Note: the PDK is modified. The flow below ran on ASAP7 with modified .lib files, in which the cells' delays, pin capacitances and power were randomly rescaled. The results are therefore not those of the original ASAP7. The other PDK files (.lef, .gds, wire RC) are unchanged.

## src/rtl/i2c_slave_datapath.sv

```systemverilog
// rtl/i2c_slave_datapath.sv - I2C slave bit-level datapath (5-bit frames, MSB first)
// Optional general-call address support: define I2C_SLAVE_GENCALL_EN.
module i2c_slave_datapath #(
   parameter logic [3:0] SLAVE_ADDR = 4'hA,
   parameter logic [4:0] TX_RESET   = 5'h00
) (
   input  logic       clk1,
   input  logic       rst,
   input  logic       sda_in,
   input  logic [2:0] state,
   input  logic       rw,
   output logic [2:0] count,
   output logic [2:0] count_receive,
   output logic       ack,
   output logic       error_detected,
   output logic       master_read,
   output logic       sda_out,
   output logic       sda_oe,
   input  logic [4:0] tx_data,
   output logic [4:0] rx_data,
   output logic       rx_valid,
   output logic       gen_call
);

   localparam logic [2:0] ST_IDLE = 3'd0;
   localparam logic [2:0] ST_ADDR = 3'd3;
   localparam logic [2:0] ST_ACK1 = 3'd2;
   localparam logic [2:0] ST_DATA = 3'd6;
   localparam logic [2:0] ST_ACK2 = 3'd7;

   logic [2:0] count_q, count_d;
   logic [2:0] count_receive_q, count_receive_d;
   logic       ack_q, ack_d;
   logic       error_q, error_d;
   logic       master_read_q, master_read_d;
   logic [4:0] rx_data_q, rx_data_d;
   logic       rx_valid_q, rx_valid_d;
   logic [3:0] shift_q, shift_d;
   logic [4:0] tx_q, tx_d;
   logic       addr_last;

   // Address and write data share one 4-bit history; the 5th bit is taken live from sda_in.
   assign addr_last = (state == ST_ADDR) && (count_receive_q == 3'd4);

   always_comb begin
      count_d         = count_q;
      count_receive_d = count_receive_q;
      ack_d           = ack_q;
      error_d         = error_q;
      master_read_d   = master_read_q;
      rx_data_d       = rx_data_q;
      rx_valid_d      = 1'b0;
      shift_d         = shift_q;
      tx_d            = tx_q;
      case (state)
         ST_IDLE: begin
            count_d         = 3'd0;
            count_receive_d = 3'd0;
            ack_d           = 1'b0;
            error_d         = 1'b0;
            master_read_d   = 1'b0;
            shift_d         = 4'd0;
            tx_d            = TX_RESET;
         end
         ST_ADDR: begin
            shift_d         = {shift_q[2:0], sda_in};
            count_receive_d = count_receive_q + 3'd1;
            if (addr_last) begin
               master_read_d   = sda_in;
               count_receive_d = 3'd0;
`ifdef I2C_SLAVE_GENCALL_EN
               if (shift_q == 4'h0)
                  error_d = sda_in;
               else
                  error_d = (shift_q != SLAVE_ADDR);
`else
               error_d = (shift_q != SLAVE_ADDR);
`endif
            end
         end
         ST_ACK1: begin
            if (master_read_q && !error_q)
               tx_d = tx_data;
         end
         ST_DATA: begin
            if (master_read_q) begin
               tx_d    = {tx_q[3:0], 1'b0};
               count_d = (count_q == 3'd4) ? 3'd0 : count_q + 3'd1;
            end else begin
               shift_d         = {shift_q[2:0], sda_in};
               count_receive_d = count_receive_q + 3'd1;
               if (count_receive_q == 3'd4) begin
                  rx_data_d       = {shift_q, sda_in};
                  rx_valid_d      = 1'b1;
                  count_receive_d = 3'd0;
               end
            end
         end
         ST_ACK2: begin
            if (master_read_q)
               ack_d = ~sda_in;
         end
         default: ;
      endcase
   end

   always_ff @(posedge clk1) begin
      if (!rst) begin
         count_q         <= 3'd0;
         count_receive_q <= 3'd0;
         ack_q           <= 1'b0;
         error_q         <= 1'b0;
         master_read_q   <= 1'b0;
         rx_data_q       <= 5'd0;
         rx_valid_q      <= 1'b0;
         shift_q         <= 4'd0;
         tx_q            <= TX_RESET;
      end else begin
         count_q         <= count_d;
         count_receive_q <= count_receive_d;
         ack_q           <= ack_d;
         error_q         <= error_d;
         master_read_q   <= master_read_d;
         rx_data_q       <= rx_data_d;
         rx_valid_q      <= rx_valid_d;
         shift_q         <= shift_d;
         tx_q            <= tx_d;
      end
   end

`ifdef I2C_SLAVE_GENCALL_EN
   logic gen_call_q;
   always_ff @(posedge clk1) begin
      if (!rst || state == ST_IDLE)
         gen_call_q <= 1'b0;
      else if (addr_last)
         gen_call_q <= (shift_q == 4'h0) && !sda_in;
   end
   assign gen_call = gen_call_q;
`else
   assign gen_call = 1'b0;
`endif

   always_comb begin
      sda_out = 1'b1;
      if (!rw) begin
         case (state)
            ST_ACK1: sda_out = error_q;
            ST_DATA: sda_out = master_read_q ? tx_q[4] : 1'b1;
            ST_ACK2: sda_out = master_read_q;
            default: sda_out = 1'b1;
         endcase
      end
   end

   assign sda_oe         = ~rw;
   assign count          = count_q;
   assign count_receive  = count_receive_q;
   assign ack            = ack_q;
   assign error_detected = error_q;
   assign master_read    = master_read_q;
   assign rx_data        = rx_data_q;
   assign rx_valid       = rx_valid_q;

endmodule

```

## config.mk

```make
export PLATFORM = asap7
export DESIGN_NAME = i2c_slave_datapath
export DESIGN_NICKNAME = d
export VERILOG_FILES = /design/src/rtl/i2c_slave_datapath.sv
export SDC_FILE = /design/constraint.sdc
export NUM_CORES = 1
export LEC_CHECK = 0
export ABC_CLOCK_PERIOD_IN_PS = 225
export BC_NLDM_LIB_FILES = /design/modified/asap7sc7p5t_AO_RVT_FF_nldm_211120.lib /design/modified/asap7sc7p5t_INVBUF_RVT_FF_nldm_220122.lib /design/modified/asap7sc7p5t_OA_RVT_FF_nldm_211120.lib /design/modified/asap7sc7p5t_SIMPLE_RVT_FF_nldm_211120.lib /design/modified/asap7sc7p5t_SEQ_RVT_FF_nldm_220123.lib
export BUFFER_PORTS_ARGS = -buffer_cell BUFx4_ASAP7_75t_R
export CAP_MARGIN = 40
export CORE_MARGIN = 2.5
export CORE_UTILIZATION = 35
export CORNER = BC
export CTS_CLUSTER_DIAMETER = 40
export DETAILED_ROUTE_END_ITERATION = 7
export PLACE_DENSITY_LB_ADDON = 0.1
export SLEW_MARGIN = 20
export SYNTH_ARGS = -nofsm -noshare
export SYNTH_HDL_FRONTEND = slang
export SYNTH_SLANG_ARGS = --single-unit
```

## constraint.sdc

```tcl
# times in ps, capacitances in fF
create_clock -name clk1 -period 225 [get_ports clk1]
set_input_delay 11.25 -clock clk1 [delete_from_list [all_inputs] [get_ports clk1]]
set_output_delay 11.25 -clock clk1 [all_outputs]
set_load 3 [all_outputs]
```

## asap7_excerpts/config.mk

```make
# Some lines of asap7/config.mk
# A value set with ?= is a default, which the design's own settings replace.
export DONT_USE_CELLS          = *x1p*_ASAP7* *xp*_ASAP7*
export DONT_USE_CELLS          += SDF* ICG*
export MIN_ROUTING_LAYER       ?= M2
export MIN_CLK_ROUTING_LAYER   ?= M4
export MAX_ROUTING_LAYER       ?= M7
```

## asap7_excerpts/tech.lef

```lef
# Some lines of asap7/lef/asap7_tech_1x_201209.lef
LAYER M2
  TYPE ROUTING ;
  DIRECTION HORIZONTAL ;
  WIDTH 0.018 ;
  PITCH 0.045 0.036 ;
END M2
LAYER M3
  TYPE ROUTING ;
  DIRECTION VERTICAL ;
  PITCH 0.036 ;
  WIDTH 0.018 ;
END M3
LAYER M4
  TYPE ROUTING ;
  DIRECTION HORIZONTAL ;
  PITCH 0.048 ;
  WIDTH 0.024 ;
END M4
LAYER M5
  TYPE ROUTING ;
  DIRECTION VERTICAL ;
  PITCH 0.048 ;
  WIDTH 0.024 ;
END M5
LAYER M6
  TYPE ROUTING ;
  DIRECTION HORIZONTAL ;
  PITCH 0.064 ;
  WIDTH 0.032 ;
END M6
LAYER M7
  TYPE ROUTING ;
  DIRECTION VERTICAL ;
  PITCH 0.064 ;
  WIDTH 0.032 ;
  TYPE ROUTING ;
  DIRECTION VERTICAL ;
END M7
# Some lines of asap7/lef/asap7sc7p5t_28_R_1x_220121a.lef
SITE asap7sc7p5t
  CLASS CORE ;
  SIZE 0.054 BY 0.270 ;
END asap7sc7p5t
```

## asap7_excerpts/setRC.tcl

```tcl
# Some lines of asap7/setRC.tcl
# Resistance in kohm and capacitance in fF, per um of wire. Final timing uses extracted values instead.
set_layer_rc -layer M2 -resistance 4.62311E-02 -capacitance 1.84542E-01
set_layer_rc -layer M3 -resistance 3.63251E-02 -capacitance 1.53955E-01
set_layer_rc -layer M4 -resistance 2.03083E-02 -capacitance 1.89434E-01
set_layer_rc -layer M5 -resistance 1.93005E-02 -capacitance 1.71593E-01
set_layer_rc -layer M6 -resistance 1.18619E-02 -capacitance 1.76146E-01
set_layer_rc -layer M7 -resistance 1.25311E-02 -capacitance 1.47030E-01
set_wire_rc -signal -resistance 3.23151E-02 -capacitance 1.73323E-01
set_wire_rc -clock -resistance 5.13971E-02 -capacitance 1.44549E-01
```

## asap7_excerpts/modified/cells.lib

```liberty
/* Modified .lib (not the original ASAP7 values) */
/* Excerpt of the modified library that the flow read. It holds, for a selection of cell families,
   the type with the most instances after synthesis (run 1). Some cells of the worst setup path
   after layout (run 1) are included. Delay tables are given for some arcs of that path, cut to the
   rows and columns near its slews and loads. Where several tables fit an arc's edges, the slowest
   sets its delay; tables that set no delay on this path are left out. Further tables are examples,
   with their first few index points only. All files have the units and conditions of the first.
   Other cells, attributes and tables are omitted. */
/* /design/modified/asap7sc7p5t_AO_RVT_FF_nldm_211120.lib (modified) */
library (asap7sc7p5t_AO_RVT_FF_nldm_211120) {
  delay_model : table_lookup;
  capacitive_load_unit (1,ff);
  leakage_power_unit : "1pW";
  time_unit : "1ps";
  voltage_unit : "1V";
  nom_voltage : 0.77;
  lu_table_template (delay_template_7x7_x1) {
    variable_1 : input_net_transition;
    variable_2 : total_output_net_capacitance;
  }
  cell (AO21x1_ASAP7_75t_R) {
    area : 0.08748;
    leakage_power () {
      value : 59.871;
    }
    pin (Y) {
      direction : output;
      function : "(A1 * A2) + (B)";
      timing () {
        related_pin : "B";
        timing_sense : positive_unate;
        timing_type : combinational;
        when : "(!A1 * A2)";
        cell_fall (delay_template_7x7_x1) {
          index_1 ("10, 20");
          index_2 ("0.72, 1.44");
          values ( \
            "29.3033, 33.2794", \
            "33.1045, 37.1202" \
          );
        }
      }
    }
    pin (A1) {
      direction : input;
      capacitance : 0.589008;
      rise_capacitance : 0.589008;
      fall_capacitance : 0.581017;
    }
    pin (A2) {
      direction : input;
      capacitance : 0.602464;
      rise_capacitance : 0.602464;
      fall_capacitance : 0.602301;
    }
    pin (B) {
      direction : input;
      capacitance : 0.60274;
      rise_capacitance : 0.595477;
      fall_capacitance : 0.60274;
    }
  }
}
/* /design/modified/asap7sc7p5t_INVBUF_RVT_FF_nldm_220122.lib (modified) */
library (asap7sc7p5t_INVBUF_RVT_FF_nldm_211120) {
  lu_table_template (delay_template_7x7_x1) {
    variable_1 : input_net_transition;
    variable_2 : total_output_net_capacitance;
  }
  power_lut_template (power_template_7x7_x1) {
    variable_1 : input_transition_time;
    variable_2 : total_output_net_capacitance;
  }
  cell (BUFx2_ASAP7_75t_R) {
    area : 0.0729;
    leakage_power () {
      value : 61.7548;
    }
    pin (Y) {
      direction : output;
      function : "A";
    }
    pin (A) {
      direction : input;
      capacitance : 0.709762;
      rise_capacitance : 0.709762;
      fall_capacitance : 0.709348;
    }
  }
  cell (BUFx6f_ASAP7_75t_R) {
    area : 0.1458;
    pin (Y) {
      direction : output;
      function : "A";
      timing () {
        related_pin : "A";
        timing_sense : positive_unate;
        timing_type : combinational;
        cell_fall (delay_template_7x7_x1) {
          index_1 ("5, 10, 20");
          index_2 ("2.88, 5.76");
          values ( \
            "20.9918, 23.9274", \
            "24.0572, 26.9714", \
            "29.5931, 32.5525" \
          );
        }
      }
    }
    pin (A) {
      direction : input;
      capacitance : 1.63979;
      rise_capacitance : 1.63979;
      fall_capacitance : 1.63543;
    }
  }
  cell (INVx1_ASAP7_75t_R) {
    area : 0.04374;
    leakage_power () {
      value : 33.9208;
    }
    pin (Y) {
      direction : output;
      function : "!A";
      timing () {
        related_pin : "A";
        timing_sense : negative_unate;
        timing_type : combinational;
        cell_rise (delay_template_7x7_x1) {
          index_1 ("5, 10, 20");
          index_2 ("0.72, 1.44, 2.88");
          values ( \
            "5.19954, 7.1766, 11.048", \
            "6.6792, 8.86013, 12.7141", \
            "8.7732, 11.6701, 16.235" \
          );
        }
      }
      internal_power () {
        related_pin : "A";
        rise_power (power_template_7x7_x1) {
          index_1 ("5, 10");
          index_2 ("0.72, 1.44");
          values ( \
            "0.145186, 0.149528", \
            "0.139789, 0.142403" \
          );
        }
      }
    }
    pin (A) {
      direction : input;
      capacitance : 0.772599;
      rise_capacitance : 0.772556;
      fall_capacitance : 0.772599;
    }
  }
}
/* /design/modified/asap7sc7p5t_OA_RVT_FF_nldm_211120.lib (modified) */
library (asap7sc7p5t_OA_RVT_FF_nldm_211120) {
  lu_table_template (delay_template_7x7_x1) {
    variable_1 : input_net_transition;
    variable_2 : total_output_net_capacitance;
  }
  power_lut_template (power_template_7x7_x1) {
    variable_1 : input_transition_time;
    variable_2 : total_output_net_capacitance;
  }
  cell (OA21x2_ASAP7_75t_R) {
    area : 0.10206;
    leakage_power () {
      value : 65.1162;
    }
    pin (Y) {
      direction : output;
      function : "(A1 * B) + (A2 * B)";
      timing () {
        related_pin : "A1";
        timing_sense : positive_unate;
        timing_type : combinational;
        cell_rise (delay_template_7x7_x1) {
          index_1 ("5, 10, 20");
          index_2 ("1.44, 2.88");
          values ( \
            "15.1489, 17.6", \
            "16.5644, 19.0161", \
            "19.2783, 21.7047" \
          );
        }
      }
      internal_power () {
        related_pin : "B";
        when : "(!A1 * A2)";
        rise_power (power_template_7x7_x1) {
          index_1 ("5, 10, 20");
          index_2 ("1.44, 2.88");
          values ( \
            "0.15477, 0.161932", \
            "0.150564, 0.157251", \
            "0.147174, 0.151959" \
          );
        }
      }
    }
    pin (A1) {
      direction : input;
      capacitance : 0.562705;
      rise_capacitance : 0.555209;
      fall_capacitance : 0.562705;
    }
    pin (A2) {
      direction : input;
      capacitance : 0.590126;
      rise_capacitance : 0.590126;
      fall_capacitance : 0.590063;
    }
    pin (B) {
      direction : input;
      capacitance : 0.579052;
      rise_capacitance : 0.579052;
      fall_capacitance : 0.572619;
    }
  }
}
/* /design/modified/asap7sc7p5t_SIMPLE_RVT_FF_nldm_211120.lib (modified) */
library (asap7sc7p5t_SIMPLE_RVT_FF_nldm_250407) {
  lu_table_template (delay_template_7x7) {
    variable_1 : input_net_transition;
    variable_2 : total_output_net_capacitance;
  }
  cell (AND2x2_ASAP7_75t_R) {
    area : 0.08748;
    cell_leakage_power : 59.4032;
    leakage_power () {
      value : 59.4032;
    }
    pin (Y) {
      direction : output;
      function : "(A * B)";
    }
    pin (A) {
      direction : input;
      capacitance : 0.576838;
      rise_capacitance : 0.576838;
      fall_capacitance : 0.565321;
    }
    pin (B) {
      direction : input;
      capacitance : 0.588551;
      rise_capacitance : 0.587662;
      fall_capacitance : 0.588551;
    }
  }
  cell (AND4x1_ASAP7_75t_R) {
    area : 0.10206;
    pin (Y) {
      direction : output;
      function : "(A * B * C * D)";
      timing () {
        related_pin : "A";
        timing_sense : positive_unate;
        timing_type : combinational;
        cell_fall (delay_template_7x7) {
          index_1 ("20, 40, 80, 160");
          index_2 ("1.44, 2.88");
          values ( \
            "23.5787, 28.6583", \
            "28.3655, 33.5601", \
            "34.6724, 40.0207", \
            "42.7049, 48.4132" \
          );
        }
      }
    }
    pin (A) {
      direction : input;
      capacitance : 0.670742;
      rise_capacitance : 0.669516;
      fall_capacitance : 0.670742;
    }
    pin (B) {
      direction : input;
      capacitance : 0.626136;
      rise_capacitance : 0.626136;
      fall_capacitance : 0.615382;
    }
    pin (C) {
      direction : input;
      capacitance : 0.624353;
      rise_capacitance : 0.624353;
      fall_capacitance : 0.612645;
    }
    pin (D) {
      direction : input;
      capacitance : 0.642657;
      rise_capacitance : 0.642657;
      fall_capacitance : 0.630205;
    }
  }
  cell (NAND2x1_ASAP7_75t_R) {
    area : 0.08748;
    cell_leakage_power : 40.1625;
    leakage_power () {
      value : 40.1625;
    }
    pin (Y) {
      direction : output;
      function : "(!A) + (!B)";
      timing () {
        related_pin : "A";
        timing_sense : negative_unate;
        timing_type : combinational;
        cell_rise (delay_template_7x7) {
          index_1 ("5, 10");
          index_2 ("0.72, 1.44");
          values ( \
            "10.2365, 12.8795", \
            "12.4001, 15.0588" \
          );
        }
      }
    }
    pin (A) {
      direction : input;
      capacitance : 1.13293;
      rise_capacitance : 1.13293;
      fall_capacitance : 1.09758;
    }
    pin (B) {
      direction : input;
      capacitance : 1.13458;
      rise_capacitance : 1.13289;
      fall_capacitance : 1.13458;
    }
  }
  cell (NOR2x1_ASAP7_75t_R) {
    area : 0.08748;
    cell_leakage_power : 26.6063;
    leakage_power () {
      value : 26.6063;
    }
    pin (Y) {
      direction : output;
      function : "(!A * !B)";
      timing () {
        related_pin : "A";
        timing_sense : negative_unate;
        timing_type : combinational;
        cell_rise (delay_template_7x7) {
          index_1 ("5, 10");
          index_2 ("0.72, 1.44");
          values ( \
            "10.0221, 12.8124", \
            "11.8222, 14.7016" \
          );
        }
      }
    }
    pin (A) {
      direction : input;
      capacitance : 1.31822;
      rise_capacitance : 1.27383;
      fall_capacitance : 1.31822;
    }
    pin (B) {
      direction : input;
      capacitance : 1.33607;
      rise_capacitance : 1.33607;
      fall_capacitance : 1.3337;
    }
  }
  cell (OR3x1_ASAP7_75t_R) {
    area : 0.08748;
    cell_leakage_power : 38.5876;
    leakage_power () {
      value : 38.5876;
    }
    pin (Y) {
      direction : output;
      function : "(A) + (B) + (C)";
    }
    pin (A) {
      direction : input;
      capacitance : 0.614473;
      rise_capacitance : 0.614473;
      fall_capacitance : 0.613319;
    }
    pin (B) {
      direction : input;
      capacitance : 0.576396;
      rise_capacitance : 0.565372;
      fall_capacitance : 0.576396;
    }
    pin (C) {
      direction : input;
      capacitance : 0.607492;
      rise_capacitance : 0.595173;
      fall_capacitance : 0.607492;
    }
  }
  cell (OR4x1_ASAP7_75t_R) {
    area : 0.10206;
    pin (Y) {
      direction : output;
      function : "(A) + (B) + (C) + (D)";
      timing () {
        related_pin : "A";
        timing_sense : positive_unate;
        timing_type : combinational;
        cell_fall (delay_template_7x7) {
          index_1 ("5, 10, 20");
          index_2 ("1.44, 2.88");
          values ( \
            "27.7694, 33.0909", \
            "28.9595, 34.2691", \
            "32, 37.3041" \
          );
        }
      }
    }
    pin (A) {
      direction : input;
      capacitance : 0.617514;
      rise_capacitance : 0.617514;
      fall_capacitance : 0.616057;
    }
    pin (B) {
      direction : input;
      capacitance : 0.576826;
      rise_capacitance : 0.566015;
      fall_capacitance : 0.576826;
    }
    pin (C) {
      direction : input;
      capacitance : 0.575594;
      rise_capacitance : 0.563686;
      fall_capacitance : 0.575594;
    }
    pin (D) {
      direction : input;
      capacitance : 0.592616;
      rise_capacitance : 0.57967;
      fall_capacitance : 0.592616;
    }
  }
  cell (TIELOx1_ASAP7_75t_R) {
    area : 0.04374;
    cell_leakage_power : 1.03192;
    leakage_power () {
      value : 1.03192;
    }
    pin (L) {
      direction : output;
      function : "0";
    }
  }
  cell (XOR2x2_ASAP7_75t_R) {
    area : 0.16038;
    cell_leakage_power : 88.3232;
    leakage_power () {
      value : 88.3232;
    }
    pin (Y) {
      direction : output;
      function : "(A * !B) + (!A * B)";
      timing () {
        related_pin : "A";
        timing_sense : non_unate;
        timing_type : combinational;
        cell_rise (delay_template_7x7) {
          index_1 ("5, 10, 20");
          index_2 ("1.44, 2.88");
          values ( \
            "33.094, 36.7978", \
            "35.1961, 38.9058", \
            "38.8521, 42.5649" \
          );
        }
      }
    }
    pin (A) {
      direction : input;
      capacitance : 1.00578;
      rise_capacitance : 0.927906;
      fall_capacitance : 1.00578;
    }
    pin (B) {
      direction : input;
      capacitance : 1.09256;
      rise_capacitance : 1.09256;
      fall_capacitance : 1.08595;
    }
  }
}
/* /design/modified/asap7sc7p5t_SEQ_RVT_FF_nldm_220123.lib (modified) */
library (asap7sc7p5t_SEQ_RVT_FF_nldm_220123) {
  lu_table_template (delay_template_7x7) {
    variable_1 : input_net_transition;
    variable_2 : total_output_net_capacitance;
  }
  power_lut_template (passive_power_template_7x1) {
    variable_1 : input_transition_time;
  }
  cell (DFFHQNx1_ASAP7_75t_R) {
    area : 0.2916;
    leakage_power () {
      value : 93.4328;
    }
    pin (QN) {
      direction : output;
      function : "IQN";
    }
    pin (CLK) {
      direction : input;
      capacitance : 0.485469;
      rise_capacitance : 0.481228;
      fall_capacitance : 0.485469;
      internal_power () {
        when : "(!D * !QN)";
        fall_power (passive_power_template_7x1) {
          index_1 ("5, 10, 20");
          values ( \
            "0.678842, 0.673363, 0.668486" \
          );
        }
      }
    }
    pin (D) {
      direction : input;
      capacitance : 0.577855;
      rise_capacitance : 0.577855;
      fall_capacitance : 0.575908;
    }
    ff (IQN,IQNN) {
      clocked_on : "CLK";
      next_state : "!D";
    }
  }
  cell (DFFHQNx2_ASAP7_75t_R) {
    area : 0.30618;
    pin (QN) {
      direction : output;
      function : "IQN";
      timing () {
        related_pin : "CLK";
        timing_sense : non_unate;
        timing_type : rising_edge;
        cell_fall (delay_template_7x7) {
          index_1 ("40, 80, 160");
          index_2 ("2.88, 5.76");
          values ( \
            "87.7341, 98.6864", \
            "96.4288, 107.397", \
            "107.619, 118.565" \
          );
        }
      }
    }
    pin (CLK) {
      direction : input;
      capacitance : 0.485422;
      rise_capacitance : 0.481196;
      fall_capacitance : 0.485422;
    }
    pin (D) {
      direction : input;
      capacitance : 0.578044;
      rise_capacitance : 0.578044;
      fall_capacitance : 0.576072;
    }
    ff (IQN,IQNN) {
      clocked_on : "CLK";
      next_state : "!D";
    }
  }
}
```

Results with the modified .lib:
# ---- Cells and area after synthesis (run 1), for the excerpt's cell types
# cell n area_um2
set synth_cells_by_type {}
lappend synth_cells_by_type {INVx1 32 1.400}
lappend synth_cells_by_type {DFFHQNx1 24 6.998}
lappend synth_cells_by_type {OA21x2 21 2.143}
lappend synth_cells_by_type {AND2x2 12 1.050}
lappend synth_cells_by_type {NAND2x1 10 0.875}
lappend synth_cells_by_type {AND4x1 9 0.919}
lappend synth_cells_by_type {NOR2x1 8 0.700}
lappend synth_cells_by_type {BUFx2 5 0.364}
lappend synth_cells_by_type {XOR2x2 4 0.642}
lappend synth_cells_by_type {OR3x1 4 0.350}
lappend synth_cells_by_type {BUFx6f 3 0.437}
lappend synth_cells_by_type {OR4x1 3 0.306}
lappend synth_cells_by_type {AO21x1 3 0.262}
lappend synth_cells_by_type {TIELOx1 1 0.044}
lappend synth_cells_by_type {{types not in the excerpt (16)} 39 4.520}
lappend synth_cells_by_type {total 178 21.010}

# ---- Worst setup path after layout (run 1), arc by arc
# Loads are pin plus wire capacitance. Wire resistance can move a delay away from a plain table lookup.
dict set report layout_launch {
  kind {register to output}
  launch_clk_at_ps 68.5
}
# cell arc edge_in_out wire_delay_in_ps in_slew_ps load_fF cell_delay_ps
set layout_arcs {}
lappend layout_arcs {DFFHQNx2 {CLK to QN} {rise to fall} 0.0 52.9 4.09 95.0}
lappend layout_arcs {AND4x1 {A to Y} {fall to fall} 0.3 41.8 1.66 29.4}
lappend layout_arcs {AO21x1 {B to Y} {fall to fall} 0.1 16.4 0.98 33.1}
lappend layout_arcs {OR4x1 {A to Y} {fall to fall} 0.1 16.3 1.82 32.2}
lappend layout_arcs {BUFx6f {A to Y} {fall to fall} 0.2 18.3 3.46 29.1}
dict set report layout_capture {
  arrival_time_ps 288.5
  required_time_ps 213.8
  setup_slack_ps -74.8
}

Results with the modified .lib:
==> results of run 1 <==
worst paths after layout:
check	from	end	slack (ps)	cells after the start
setup / recovery	master_read$_SDFFE_PN0P_	sda_out	-75	4
hold / removal	state[0]	rx_valid$_SDFF_PP0_	3	3
setup reg to reg	master_read$_SDFFE_PN0P_	ack$_SDFFE_PN0P_	-42	6
hold reg to reg	tx_q[0]$_SDFFE_PN0P_	tx_q[0]$_SDFFE_PN0P_	71	3
metrics by stage:
| step | setup TNS, ps | worst slack (ps) | total power [mW] | util [%] |
|---|---|---|---|---|
| 4_1_cts | -331 | -79.9 | 0.274 | 50.2 |
| 2_1_floorplan | -25.3 | -5.66 | 0.191 | - |
| 5_1_grt | -696 | -80.4 | 0.282 | 50.9 |
| 3_5_place_dp | -53.2 | -8.77 | 0.206 | 46.0 |
| 6_report | -545 | -74.8 | 0.273 | 50.9 |
| 3_3_place_gp | -33.4 | -5.70 | 0.205 | 46.0 |
cell type report:
type	count	area share [%]
multi-input cells	111	40.8
flip-flops and latches	24	24.6
repair buffers	65	22.7
well taps	54	5.53
inverters	32	5.22
clock buffers	4	1.02
tie cells	1	0.154
layout by cell type, fill, tap and decap left out, drive strengths merged, types with 2 or more instances in the layout:
master	n
BUF	69
AND4	11
OA211	12
AO32	2
XOR2	4
OA21	21
OR4	3
NAND2	11
NOR2	8
INV	32
AND3	8
AND2	12
OR3	5
AO21	3
OR2	3
DFFHQN	24
OR5	2
registers in the layout, summed over array words and instances, names as in the netlist:
| signal | count |
|---|---|
| error_detected | 1 |
| shift_q | 4 |
| tx_q | 5 |
| count_receive | 3 |
| rx_data | 5 |
| master_read | 1 |
| ack | 1 |
| count | 3 |
| rx_valid | 1 |
power groups by stage:
stage,Combinational [mW],Sequential (mW),Clock [mW]
global placement,0.0480,0.157,0
floorplan,0.0339,0.158,0
CTS,0.0537,0.153,0.0674
finish,0.0547,0.153,0.0659
detailed placement,0.0483,0.157,0
global route,0.0576,0.153,0.0708
cell families (layout without fill, tap and decap cells):
kind of cell | after synthesis | after routing
AO/OA/AOI/OAI | 44 | 44
flip-flops | 24 | 24
XOR/XNOR | 4 | 4
buffers and inverters | 42 | 101
other | 1 | 1
AND/OR/NAND/NOR | 63 | 63
layer usage:
layer	up-vias	share of wire [%]
M2	905	41
M7	-	0
M3	74	46
M1	721	-
M5	0	3.0
M6	0	0
M4	17	9.3
what timing repair did:
item                                    in CTS  in global routing
endpoints found under the setup margin      21                 30
hold buffers                                 8                  0
gates cloned                                 0                  0
endpoints found under the hold margin       13                  0
gates resized for setup                     21                  6
setup buffers                               12                  3
pin swaps                                    6                 12
worst reg2reg max path, stage by stage, from the launching register on:
cell and delay [ps]:
DFFHQNx2 95, BUFx3 40, BUFx6f 28, INVx4 9
AND4x1 37, OR3x1 16, AND4x1 31
==> results.toml, run 1 <==
[timing]
min_period_ps = 300
rsz0062_at_grt = "true"
worst_pin_slew_ps = 72.7
clock.fmax_mhz = 3340
fin_skew_ps = 6.69
max_slew_margin_pct = 77.3
maxSlewViolCount = 0
min_period_over_period_pct = 133
timing.final.ws_setup_ps = -74.8
hold_viol = 0
finalSetupViolCount = 27
whs_ps = 3.21

[clock_network]
cts_buffers = 3
clock_sinks = 24
clockRootBuffer = "BUFx2"
insertion_delay_ps = 68
cts.path.max_buffers = 2
htreeDepth = 1
tritoncts = "built"
clk_pin_slew_ps = 53

[detailed_routing]
wl_m3_um = 214
wirelength_um = 464
wl_per_cell_um = 1.59
vias = 1717
vias_per_cell = 5.90
drc_errors = 0
first_iter_violations = 35
wl_m4_um = 43
antenna_left = 0
drt_first_pass_iters = 4
wl_m2_um = 191

[status]
violations = "setup timing"
status = "finished, violations left"

[setup_path]
path_cells = "AND4x1 -> AO21x1 -> OR4x1 -> BUFx6f"
worst_path_max_delay_cell = "DFFHQNx2"
worstPathRequired_ps = 214
end_kind = "output port"
start_kind = "flip-flop"
critPathMaxStageDelay_ps = 95
path_class = "flip-flop to output port"
path_max_fanout = 3
crit_arrival_ps = 289
crit_family = "flip-flops"
path_buf_inv = 1

[logic_synthesis]
synth_comb_area_leader = "simple AND/OR/NAND/NOR gates"
yosys_warnings = 1
ys_seq_area_share_pct = 33.3
yosys-top-cells-count = "INVx1 (32), DFFHQNx1 (24), OA21x2 (21), AND2x2 (12), OA211x2 (12)"
ys_seq_elements = 24
yosysTopAreaCell = "DFFHQNx1"
synth_top_cell_area_share_pct = 33.3
synthSimpleGateAreaFrac_pct = 28.2
async_reset_ff_share_pct = 0
synth_compound_area_share_pct = 23.9
synth_most_common_cell = "INVx1"
avgSynthCellArea_um2 = 0.118
ys_types = 30
synth_fa_ha_area_share_pct = 0
synth_flop_cell = "DFFHQNx1"
synthesis.nets = 190
synth-xor-area-share_pct = 3.05
syn_area_um2 = 21.0
synth_cells = 178
synth_area_leaders = "DFFHQNx1 (33%), OA21x2 (10%), INVx1 (6.7%)"

[pwr]
p_clk_share_pct = 24.1
p_seq_share_pct = 55.9
power_leakage_nw = 14.1
p_int_uw = 195
switching_power_uw = 78.6
powerDensity_mw_per_mm2 = 9590
pwr-share-comb_pct = 20.0
switching_share_pct = 28.8
ir_worst_vdd_mv = 2.24

[die]
core-area_um2 = 55.9
die_x_um = 12.7
initial_utilization_pct = 37.6
core.rowCount = 27
chipHeight_um = 12.7
pin_count = 30
fp.dieArea_um2 = 162

[global_route]
gr-usage-m3_pct = 6.57
use_m2_pct = 7.55
first_global_vias = 1642
overflow = 0
top_usage_layer = "M2"
grt_max_degree = 30
grt_pass1_wl_um = 758
use_m4_pct = 1.81
grt_usage_pct = 3.47

[final_layout]
final_cells = 291
drive_above_1_share_pct = 56.5
finish.instance_area_um2 = 28.5
diodes = 0
multi_input_area_um2 = 11.6
seqCellArea_um2 = 7.01
fillers = 306
nets = 250
area.growth.synth_to_final_pct = 35.5

[min_path]
hp-class = "primary input to flip-flop"

[placement]
hpwl_um = 359
place_area_um2 = 25.7
place.gp.congestion = 0.524
portBuffers = 28
dp_cells = 264

[job]
maxCapViolCount = 0
(Power assumes the default switching activity.)
==> run 2, diff against run 1 <==
PLACE_DENSITY_LB_ADDON = 0.2   (was 0.1)
SKIP_CTS_REPAIR_TIMING = 1   (was default)
Results with the modified .lib:
==> run 2 against run 1 <==
Net effect: combinational power increased by 2%; clock skew decreased by 1.3 ps; sequential power about the same; via count increased by 0.23%; the run still ends with setup timing unresolved; sequential share of layout area increased by 0.18 points; fmax decreased by 4.2%; highest routed layer unchanged; count of clock-buffer cells in the layout decreased by 1; core utilization decreased by 0.26 points.
==> results.toml, run 2 (synthesis results as in run 1) <==
[timing]
worst_pin_slew_ps = 69.9
clock.fmax_mhz = 3200
fin_skew_ps = 5.38
timing.final.ws_setup_ps = -88.0
rsz0062_at_grt = "true"
finalSetupViolCount = 25
min_period_ps = 313
maxSlewViolCount = 0
max_slew_margin_pct = 78.2
hold_viol = 0
min_period_over_period_pct = 139

[placement]
hpwl_um = 377
dp_cells = 266
portBuffers = 28
place_area_um2 = 25.9
pre_cts_ws_ps = -8.41
place.gp.congestion = 0.531

[clock_network]
htreeDepth = 1
clockRootBuffer = "BUFx2"
cts.path.max_buffers = 2
cts_buffers = 3
clk_pin_slew_ps = 57
insertion_delay_ps = 71
tritoncts = "built"
clock_sinks = 24

[detailed_routing]
vias_per_cell = 5.96
antenna_left = 0
drc_errors = 0
wirelength_um = 490
first_iter_violations = 52
vias = 1721
drt_first_pass_iters = 3
wl_per_cell_um = 1.70

[final_layout]
final_cells = 289
drive_above_1_share_pct = 56.6
diodes = 0
mostFrequentLayoutCell = "INVx1"
final_cell_mix = "INVx1 (28), DFFHQNx1 (22), BUFx3 (22)"
finish.instance_area_um2 = 28.3
area.growth.synth_to_final_pct = 34.8
nets = 248

[setup_path]
crit_arrival_ps = 302
worstPathRequired_ps = 214
critPathMaxStageDelay_ps = 93
cp_common_cell = "BUFx6f"
start_kind = "flip-flop"
reg2reg_slack_ps = -52
path_max_fanout = 4
reg2reg_depth = 7
path_class = "flip-flop to output port"
worst_path_max_delay_cell = "DFFHQNx2"
path_cells = "BUFx6f -> NAND2x2 -> AO21x1 -> OR4x1 -> BUFx6f"
end_kind = "output port"

[die]
chipHeight_um = 12.7
core.rowCount = 27
core-area_um2 = 55.9
fp.dieArea_um2 = 162
initial_utilization_pct = 37.6
pin_count = 30
die_x_um = 12.7

[status]
status = "finished, violations left"
violations = "setup timing"

[pwr]
ir_worst_vdd_mv = 2.64
finalPower_uw = 280
powerDensity_mw_per_mm2 = 9870
power_leakage_nw = 13.9

[global_route]
first_global_vias = 1593
grt_pass1_wl_um = 746
grt_usage_pct = 3.48
grt_max_degree = 30
overflow = 0

[job]
maxCapViolCount = 0

[min_path]
hp-class = "primary input to flip-flop"
hold_depth = 5
## run 2: changes by cell type in the layout (fill, tap and decap cells not counted)
cell | previous run | this run
BUFx6f | 10 | 11
BUFx2 | 12 | 13
DFFHQNx2 | 1 | 2
BUFx3 | 27 | 22
DFFHQNx1 | 23 | 22
INVx4 | 1 | 0
INVx3 | 0 | 2
## run 2: layout make-up
| type | count | area (um^2) |
|---|---|---|
| inverter | 32 | 1.47 |
| multi-input combinational | 111 | 11.6 |
| fill | 308 | 27.6 |
| clock inverter | 1 | 0.0729 |
| tie | 1 | 0.0437 |
| clock buffer | 3 | 0.219 |
| tap | 54 | 1.57 |
| sequential | 24 | 7.03 |
| timing repair buffer | 63 | 6.31 |
## run 2: where the power goes
part | switching (mW) | internal [mW] | total, mW
Combinational | 0.0307 | 0.0252 | 0.0559
Sequential | 0.000910 | 0.152 | 0.153
Clock | 0.0532 | 0.0172 | 0.0704
Total | 0.0847 | 0.195 | 0.280
## run 2: layer usage
| layer | track usage, % | vias up | wire [um] |
|---|---|---|---|
| M3 | 6.99 | 68 | 241 |
| M5 | 1.26 | 0 | 21 |
| M6 | 0 | 0 | 0 |
| M2 | 7.26 | 919 | 193 |
| M7 | 0 | - | 0 |
| M4 | 1.33 | 17 | 34 |
| M1 | - | 717 | - |
## run 2: critical path: cells and delay by family (launching register included)
| kind | cells | cell delay (ps) |
|---|---|---|
| AOI/OAI and AO/OA | 1 | 32 |
| buffers and inverters | 2 | 63 |
| DFF | 1 | 93 |
| and+or+nand+nor | 2 | 41 |
## run 2: worst paths after layout
| check | from | end |
|---|---|---|
| max reg2reg | master_read$_SDFFE_PN0P_ | shift_q[1]$_SDFFE_PN0P_ |
| min reg2reg | tx_q[0]$_SDFFE_PN0P_ | tx_q[0]$_SDFFE_PN0P_ |
| max | master_read$_SDFFE_PN0P_ | sda_out |
| min | tx_data[0] | tx_q[0]$_SDFFE_PN0P_ |
## run 2: through the flow
step                      hold slack [ps]  utilization, %  setup TNS [ps]
final                                5.08            50.7            -879
after global routing                 1.63            50.7           -1029
after CTS                           -35.3            46.8            -417
after detailed placement             51.5            46.3           -48.0
after global placement               50.8            46.3           -27.3
after floorplan                      15.6               -           -25.3
